===== config.mk =====
export PLATFORM = ihp-sg13g2
export DESIGN_NAME = module_disp_mux_n
export DESIGN_NICKNAME = d
export VERILOG_FILES = /design/src/rtl/module_disp_mux_n.sv
export SDC_FILE = /design/constraint.sdc
export NUM_CORES = 1
export LEC_CHECK = 0
export BUFFER_PORTS_ARGS = -buffer_cell sg13g2_buf_1
export CAP_MARGIN = 20
export CORE_ASPECT_RATIO = 2
export CORE_MARGIN = 35
export CORE_UTILIZATION = 55
export CTS_CLUSTER_SIZE = 5
export DETAILED_ROUTE_END_ITERATION = 7
export GPL_ROUTABILITY_DRIVEN = 1
export PLACE_DENSITY = 0.76
export SETUP_SLACK_MARGIN = 0.2
export SLEW_MARGIN = 20
export SYNTH_ARGS = -nofsm -noshare
export SYNTH_HDL_FRONTEND = slang
export SYNTH_HIERARCHICAL = 1
export SYNTH_SLANG_ARGS = --single-unit

===== constraint.sdc =====
create_clock -name clk -period 2.86 [get_ports clk]
set_input_delay 0.286 -clock clk [delete_from_list [all_inputs] [get_ports clk]]
set_output_delay 0.286 -clock clk [all_outputs]
set_load 0.02 [all_outputs]

===== src/rtl/module_disp_mux_n.sv =====
// module_disp_mux_n: N-digit multiplexed seven-segment driver with hex decode, PWM dimming and
// frame-synchronous (tear-free) data update. Define DISP_LZB_EN for leading-zero blanking.

module disp_mux_digit (
    input  logic [3:0] nib,
    input  logic       dp_en,
    input  logic       dark,
    output logic [6:0] seg_on,
    output logic       dp_on,
    output logic       vis
);
    logic [6:0] pat_n;

    // table is {a..g} with 0 = segment on
    always_comb begin
        pat_n = 7'b1111111;
        case (nib)
            4'h0: pat_n = 7'b0000001;
            4'h1: pat_n = 7'b1001111;
            4'h2: pat_n = 7'b0010010;
            4'h3: pat_n = 7'b0000110;
            4'h4: pat_n = 7'b1001100;
            4'h5: pat_n = 7'b0100100;
            4'h6: pat_n = 7'b0100000;
            4'h7: pat_n = 7'b0001111;
            4'h8: pat_n = 7'b0000000;
            4'h9: pat_n = 7'b0000100;
            4'hA: pat_n = 7'b0001000;
            4'hB: pat_n = 7'b1100000;
            4'hC: pat_n = 7'b0110001;
            4'hD: pat_n = 7'b1000010;
            4'hE: pat_n = 7'b0110000;
            4'hF: pat_n = 7'b0111000;
            default: pat_n = 7'b1111111;
        endcase
    end

    assign seg_on = ~pat_n;
    assign vis    = ~dark;
    assign dp_on  = dp_en & ~dark;
endmodule

module module_disp_mux_n #(
    parameter int NUM_DIGITS = 4,
    parameter int DIVIDER    = 100000,
    parameter int BRIGHT_W   = 3,
    parameter bit ACTIVE_LOW = 1'b1
) (
    input  logic                    clk,
    input  logic                    rst,
    input  logic [4*NUM_DIGITS-1:0] data,
    input  logic [NUM_DIGITS-1:0]   dp,
    input  logic [NUM_DIGITS-1:0]   blank,
    input  logic [BRIGHT_W-1:0]     brightness,
    input  logic                    load,
    output logic [6:0]              seg,
    output logic                    dp_out,
    output logic [NUM_DIGITS-1:0]   an,
    output logic                    frame_done
);
    localparam int SEL_W = (NUM_DIGITS > 1) ? $clog2(NUM_DIGITS) : 1;
    localparam int PRE_W = (DIVIDER > 1) ? $clog2(DIVIDER) : 1;
    localparam logic [SEL_W-1:0] SEL_LAST = SEL_W'(NUM_DIGITS - 1);
    localparam logic [PRE_W-1:0] PRE_LAST = PRE_W'(DIVIDER - 1);
    localparam logic [6:0]            SEG_POL = {7{ACTIVE_LOW}};
    localparam logic [NUM_DIGITS-1:0] AN_POL  = {NUM_DIGITS{ACTIVE_LOW}};

    typedef struct packed {
        logic [NUM_DIGITS-1:0][3:0] data;
        logic [NUM_DIGITS-1:0]      dp;
        logic [NUM_DIGITS-1:0]      blank;
        logic [BRIGHT_W-1:0]        bright;
    } disp_set_t;

    logic [PRE_W-1:0]    pre_q, pre_d;
    logic [BRIGHT_W-1:0] pwm_q, pwm_d;
    logic [SEL_W-1:0]    sel_q, sel_d;
    disp_set_t           pend_q, act_q, act_d, in_set;
    logic                tick, slot_end, frame_end;

    assign in_set.data   = data;
    assign in_set.dp     = dp;
    assign in_set.blank  = blank;
    assign in_set.bright = brightness;

    assign tick      = (pre_q == PRE_LAST);
    assign slot_end  = tick && (pwm_q == '1);
    assign frame_end = slot_end && (sel_q == SEL_LAST);

    // a load landing on the boundary tick bypasses the pending set
    always_comb begin
        pre_d = tick ? '0 : pre_q + 1'b1;
        pwm_d = tick ? pwm_q + 1'b1 : pwm_q;
        sel_d = sel_q;
        if (slot_end)
            sel_d = (sel_q == SEL_LAST) ? '0 : sel_q + 1'b1;
        act_d = act_q;
        if (frame_end)
            act_d = load ? in_set : pend_q;
    end

    always_ff @(posedge clk or posedge rst) begin
        if (rst) begin
            pre_q  <= '0;
            pwm_q  <= '0;
            sel_q  <= '0;
            pend_q <= '0;
            act_q  <= '0;
        end else begin
            pre_q <= pre_d;
            pwm_q <= pwm_d;
            sel_q <= sel_d;
            act_q <= act_d;
            if (load)
                pend_q <= in_set;
        end
    end

    logic [NUM_DIGITS-1:0] lz_dark;
`ifdef DISP_LZB_EN
    logic zero_run;
    // digit i is a leading zero when it and every digit above it are zero; digit 0 always shows
    always_comb begin
        lz_dark  = '0;
        zero_run = 1'b1;
        for (int i = NUM_DIGITS - 1; i >= 1; i--) begin
            zero_run   = zero_run && (act_d.data[i] == 4'h0);
            lz_dark[i] = zero_run;
        end
    end
`else
    assign lz_dark = '0;
`endif

    logic [NUM_DIGITS-1:0][6:0] dig_seg;
    logic [NUM_DIGITS-1:0]      dig_dp, dig_vis;

    for (genvar g = 0; g < NUM_DIGITS; g++) begin : g_dig
        disp_mux_digit u_dig (
            .nib    (act_d.data[g]),
            .dp_en  (act_d.dp[g]),
            .dark   (act_d.blank[g] | lz_dark[g]),
            .seg_on (dig_seg[g]),
            .dp_on  (dig_dp[g]),
            .vis    (dig_vis[g])
        );
    end

    // outputs are registered from next state so frame_done aligns with digit 0 of the new set
    logic                  lit;
    logic [6:0]            seg_ah;
    logic                  dp_ah;
    logic [NUM_DIGITS-1:0] an_ah;

    always_comb begin
        lit    = dig_vis[sel_d] && (pwm_d <= act_d.bright);
        seg_ah = lit ? dig_seg[sel_d] : 7'b0;
        dp_ah  = lit & dig_dp[sel_d];
        an_ah  = '0;
        if (lit)
            an_ah[sel_d] = 1'b1;
    end

    always_ff @(posedge clk or posedge rst) begin
        if (rst) begin
            seg        <= SEG_POL;
            dp_out     <= ACTIVE_LOW;
            an         <= AN_POL;
            frame_done <= 1'b0;
        end else begin
            seg        <= seg_ah ^ SEG_POL;
            dp_out     <= dp_ah ^ ACTIVE_LOW;
            an         <= an_ah ^ AN_POL;
            frame_done <= frame_end;
        end
    end
endmodule


==> results of run 1 <==
==> cell families (layout without fill, tap and decap cells) <==
| kind of cell | after synthesis | count (layout) | synth area share |
|---|---|---|---|
| muxes | 62 | 62 | 0.119 |
| buffers and inverters | 78 | 164 | 0.0793 |
| xor gates and xnor gates | 22 | 22 | 0.0339 |
| AOI/OAI and AO/OA | 109 | 109 | 0.117 |
| and+or+nand+nor | 180 | 180 | 0.188 |
| DFF | 89 | 89 | 0.463 |
==> flip-flops by register name, summed over array words and instances, names as in the netlist <==
signal / cells
pend_q: 27
pwm_q: 3
sel_q: 2
act_q: 27
seg: 7
an: 4
dp_out: 1
frame_done: 1
pre_q: 17
==> routing by layer <==
layer   routed length [um]  global-route usage
Metal4                1080             0.00266
Metal2                9700               0.160
Metal3                6270              0.0725
Metal5                   0                   0
==> critical path, delay by kind of cell, from the launching register on <==
family,cells,cell delay [ns]
buffers and inverters,3,0.34
and+or+nand+nor,5,0.95
DFF,1,0.24
AOI/OAI and AO/OA,4,0.42
muxes,2,0.38
==> cells in the final DEF (no fill, tap or decap), drive strengths merged, types with 25 or more instances in the layout <==
cell and count:
dfrbpq 89, mux2 62, a21oi 41, o21ai 25
inv 47, nor2b 30, buf 117, nor2 26
a22oi 34
==> report_power, final <==
group	switching [mW]	total, mW	internal, mW
registers	0.00581	1.70	1.70
clock network	0.372	1.22	0.843
logic	0.0379	0.0711	0.0330
total	0.416	2.99	2.57
==> worst max path at each step <==
stage	endpoint	cells past startpoint
finish	seg[3]	14
global route	seg[3]	14
CTS	seg[3]	14
detailed placement	seg[3]	14
global placement	seg[0]	14
floorplan	seg[5]	17
==> through the flow <==
| step | worst slack, ns | std cells | instance area, sq um |
|---|---|---|---|
| after floorplan | 0.589 | 540 | 9430 |
| after detailed placement | 0.366 | 600 | 9680 |
| final | 0.418 | 626 | 10500 |
| after global routing | 0.263 | 626 | 10500 |
| after global placement | 0.457 | 600 | 9680 |
| after CTS | 0.356 | 624 | 10500 |
==> area by class of cell <==
type                       count  area [sq um]
inverter                      40           223
clock inverter                 7          38.1
fill                         836          6240
timing repair buffer         100           795
multi-input combinational    373          4320
clock buffer                  17           749
sequential                    89          4360
==> what timing repair did <==
item | in CTS | in global routing
setup endpoints to repair | 0 | 5
hold endpoints to repair | 0 | 0
setup buffers | 0 | 2
==> qor.txt, run 1 <==
Hold Path Depth = 2
Starting DRT DRC Count = 316
# Taps = 0
P&R area growth vs syn = 11.2%
Global route total overflow = 0
Worst-Skew Late Latency = 0.30 ns
Crit. Startpoint = pre_q[7]
R2R setup slack = 0.42 ns
Die Span Y = 255 um
Final hold slack = 0.198 ns
Worst EP arrival = 2.62 ns
Register area share after synthesis = 0.463
Routed vias/inst = 6.82
Critical-path top delay cell = or4_1
Hold Crit Class = input pin to register
CTS Root Cell = buf_8
Num CTS Buffers = 17
Routed vias = 4,268
Crit path max fanout = 8
DPL Wire Length = 13.5 mm
Site row count = 48
CTS resizes = 0
Fin Setup TNS = 0 ns
Setup Crit Path Kind = register to register
CTS tree = done
Nets = 651
Final slew viol count = 0
Largest net degree at the start of global routing = 17
DRT antenna net count = 0
R2R depth = 14
Avg WL per Cell = 27.2 um
Worst R2R End = seg[3]
DR pass1 iterations = 5
Chip width = 163 um
H-tree Lvls = 4
Overall Power = 2.99 mW
Area leader, netlist = dfrbpq_1
First-pass GRT wire length = 26.8 mm
Worst path cell trace = nand2b_1, or4_1, nor4_2, buf_8, buf_8, buf_1, mux2_1, nor2_1, a22oi_1, o21ai_1, a21oi_1, a22oi_1, mux2_1, and3_1
Clock Tree Buf Depth = 2
Cell with the most instances after synthesis = dfrbpq_1
# port buffers = 42
PwrDens = 285 nW/um^2
Status = complete, but fails checks
Post-synth cell types = 35
Synth Flop Type = dfrbpq_1
Post-synthesis register bit count = 89
Num ports = 43
Initial core utilization = 0.564
Top cells by count, synth = dfrbpq_1, mux2_1, a21oi_1
Yosys warns = 7
Clk_skew = 0.00758 ns
Fraction of layout cells with a size suffix above 1 = 0.0671
Syn Std Cell Area = 9430 sq um
Critical Path RT = 3.04 ns
Final Core Density = 0.627
Die Area = 41,500 sq um
Yosys top cell area share = 0.463
# DRC = 0
Detailed Route WL = 17.0 mm
Max-fanout violation count = 1
Ant. Diodes = 0
Placer Congestion = 0.483
Hold endpoint = pend_q[25]
Synth area leaders = dfrbpq_1, mux2_1, a22oi_1, a21oi_1, nor2b_1
Maxcap violations = 0
Count of final setup violators = 0
Mapped Nets = 570
Failing checks = fanout limit
Worst Setup End Kind = register
Worst VDD drop = 3360 uV
Min-delay src = data[14]
Slew @ Worst Pin = 0.357 ns
R2R Path Start = pre_q[7]
Fmax = 410 MHz
# hold bufs at CTS = 0
Post-layout min period = 2.44 ns
Vias in the first global route = 4,119
Syn Area/Cell = 17.5 sq um
Total GRT Usage = 0.0564
Slowest cell delay on critical path = 0.30 ns
Endpoints failing hold = 0
CORE AREA = 16,700 sq um
Cells after Synth = 540
Startpoint Class = register
Fin crit share = 0.854
Lkg Pwr = 455 nW
RSZ-0062 raised after global routing = false
Clock slew at reported path FFs = 0.03 ns
Initial antenna violation count = 0
Relative max-transition margin = 0.858
CTS sink cnt = 89
No activity file was read; power rests on OpenSTA's default activity.
==> run 2: changes to the inputs <==
--- a/config.mk
+++ b/config.mk
@@ -14,9 +14,7 @@
 export DETAILED_ROUTE_END_ITERATION = 7
 export GPL_ROUTABILITY_DRIVEN = 1
 export PLACE_DENSITY = 0.76
-export SETUP_SLACK_MARGIN = 0.2
 export SLEW_MARGIN = 20
 export SYNTH_ARGS = -nofsm -noshare
 export SYNTH_HDL_FRONTEND = slang
-export SYNTH_HIERARCHICAL = 1
 export SYNTH_SLANG_ARGS = --single-unit
==> run 2 against run 1 <==
Against the previous run: the run still ends with fanout limit unresolved; area after synthesis up 4.1%; worst hold slack about the same; non-clock buffer count down 4; wire length up 10%; global-route usage up 0.60 points; sequential power about the same; sequential cell count unchanged; critical endpoint is now seg[5]; largest cell class is now multi-input gates; highest routed layer is now Metal5.
==> qor.txt, run 2 <==
Status = complete, but fails checks
Failing checks = fanout limit
Die Area = 42,600 sq um
Worst EP arrival = 2.46 ns
Max-fanout violation count = 1
Global route total overflow = 0
Mapped Nets = 636
DR pass1 iterations = 5
Fraction of layout cells with a size suffix above 1 = 0.0463
# Taps = 0
Worst R2R End = seg[5]
Vias in the first global route = 4,394
DPL Wire Length = 15.0 mm
Placer Congestion = 0.503
Top cells by count, synth = dfrbpq_1, mux2_1, o21ai_1
Register area = 4360 sq um
R2R Path Start = pre_q[7]
Chip width = 164 um
R2R setup slack = 0.56 ns
Hold Path Depth = 2
Detailed Route WL = 18.8 mm
Avg WL per Cell = 28.1 um
Synth Flop Type = dfrbpq_1
Placed Instances = 646
# fillers = 917
Routed vias/inst = 6.80
Post-synthesis register bit count = 89
Area leader, netlist = dfrbpq_1
Wl on Metal2 = 10.7 mm
Relative max-transition margin = 0.800
Hold Crit Class = input pin to register
Post-route insts no fill = 670
Clock Tree Buf Depth = 2
# port buffers = 42
Setup Crit Path Kind = register to register
P&R area growth vs syn = 9.21%
Syn Std Cell Area = 9810 sq um
Nets = 695
Initial antenna violation count = 0
Synth area leaders = dfrbpq_1, mux2_1, o21ai_1, nand3_1, nor2_1
Cell with the most instances after synthesis = dfrbpq_1
Die Span Y = 259 um
First-pass GRT wire length = 29.5 mm
Worst VDD drop = 3710 uV
Maxcap violations = 0
Metal3 wire len = 6.55 mm
CORE AREA = 17,400 sq um
CTS sink cnt = 89
Routed vias = 4,554
Yosys warns = 1
Commonest non-fill, non-tap cell in the layout = buf_1
H-tree Lvls = 4
Final slew viol count = 0
Critical Path RT = 3.01 ns
Startpoint Class = register
Fin crit share = 0.805
Count of final setup violators = 0
Yosys top cell area share = 0.444
Post-synth cell types = 39
Endpoints failing hold = 0
Ant. Diodes = 0
CTS resizes = 0
Multi-input logic area = 4650 sq um
R2R depth = 8
# DRC = 0
Commonest cells after routing, fill and taps aside = buf_1, dfrbpq_1, mux2_1, inv_1, o21ai_1
# hold bufs at CTS = 0
Initial core utilization = 0.563
Cells after Synth = 606
Slew @ Worst Pin = 0.502 ns
Crit path max fanout = 8
Num CTS Buffers = 17
Largest net degree at the start of global routing = 17
Starting DRT DRC Count = 400
Register area share after synthesis = 0.444
Worst Setup End Kind = register
Biggest regs = act_q: 27 flops, pend_q: 27 flops, pre_q: 17 flops
Lkg Pwr = 476 nW
Post-layout min period = 2.30 ns
Worst-Skew Late Latency = 0.30 ns
Min-delay src = dp[2]
Fin Setup TNS = 0 ns
Max layer used = Metal5
Final hold slack = 0.198 ns
Syn Area/Cell = 16.2 sq um
DRT antenna net count = 0
Hold endpoint = pend_q[9]
Clk_skew = 0.00692 ns
Setup bufs post-CTS = 0
Total GRT Usage = 0.0623
CTS tree = done
Clock slew at reported path FFs = 0.03 ns
Metal4 WL post-DR = 1.56 mm
Num ports = 43
Fmax = 434 MHz
PwrDens = 289 nW/um^2
CTS Root Cell = buf_8
Site row count = 49
RSZ-0062 raised after global routing = false
[run 2: cell count changes after synthesis, sizes merged, moves of 11 or more]
cell   delta
a22oi    -21
buf      +18
nand2    +11
nand3    +28
nor2     +12
o21ai    +21
[run 2: metal layers]
metal | vias up | GRT usage
Metal4 | 2 | 0.00614
Metal3 | 207 | 0.0752
Metal1 | 2295 | -
Metal5 | - | 0
Metal2 | 2050 | 0.180
[run 2: final cells by class]
cell class                      instances  area share
Clock inverter                          7     0.00356
Clock buffer                           17      0.0699
Multi-Input combinational cell        421       0.434
Timing Repair Buffer                   96      0.0650
Inverter                               40      0.0203
Sequential cell                        89       0.407
[run 2: cell families (layout without fill, tap and decap cells)]
logic type	Yosys count	after routing	synth area share
muxes	55	55	0.106
DFF	89	89	0.444
xor gates and xnor gates	24	24	0.0355
and+or+nand+nor	231	231	0.216
buffers and inverters	96	160	0.0814
AOI/OAI and AO/OA	111	111	0.117
[run 2: how the worst max path moves through the flow]
stage	startpoint	to	slack, ns	depth (start not counted)
global placement	pre_q[7]	seg[5]	0.64	8
finish	pre_q[7]	seg[5]	0.56	8
CTS	pre_q[7]	seg[2]	0.56	8
detailed placement	pre_q[7]	seg[5]	0.56	8
global route	pre_q[15]	seg[5]	0.37	8
floorplan	rst	act_q[0]	0.83	1
[run 2: critical path, cell delays in order (launching register included)]
cell      delay (ns)
dfrbpq_1        0.21
nor2b_1         0.13
nand4_1         0.31
nor4_2          0.47
mux4_1          0.33
nand2b_1        0.09
o21ai_1         0.05
nand3_1         0.43
a21oi_2         0.14
[run 2: report_power, final]
group,total (mW),switching [mW],internal (mW)
clock network,1.23,0.383,0.844
registers,1.72,0.0102,1.71
logic,0.151,0.0887,0.0621
total,3.10,0.482,2.62
[run 2: metrics by stage]
step	power, mW	cell area [sq um]	utilization	worst slack [ns]
floorplan	1.85	9810	-	0.828
global placement	1.88	9930	0.570	0.641
detailed placement	1.89	9930	0.570	0.563
CTS	3.12	10700	0.615	0.564
global route	3.19	10700	0.615	0.372
finish	3.10	10700	0.615	0.558
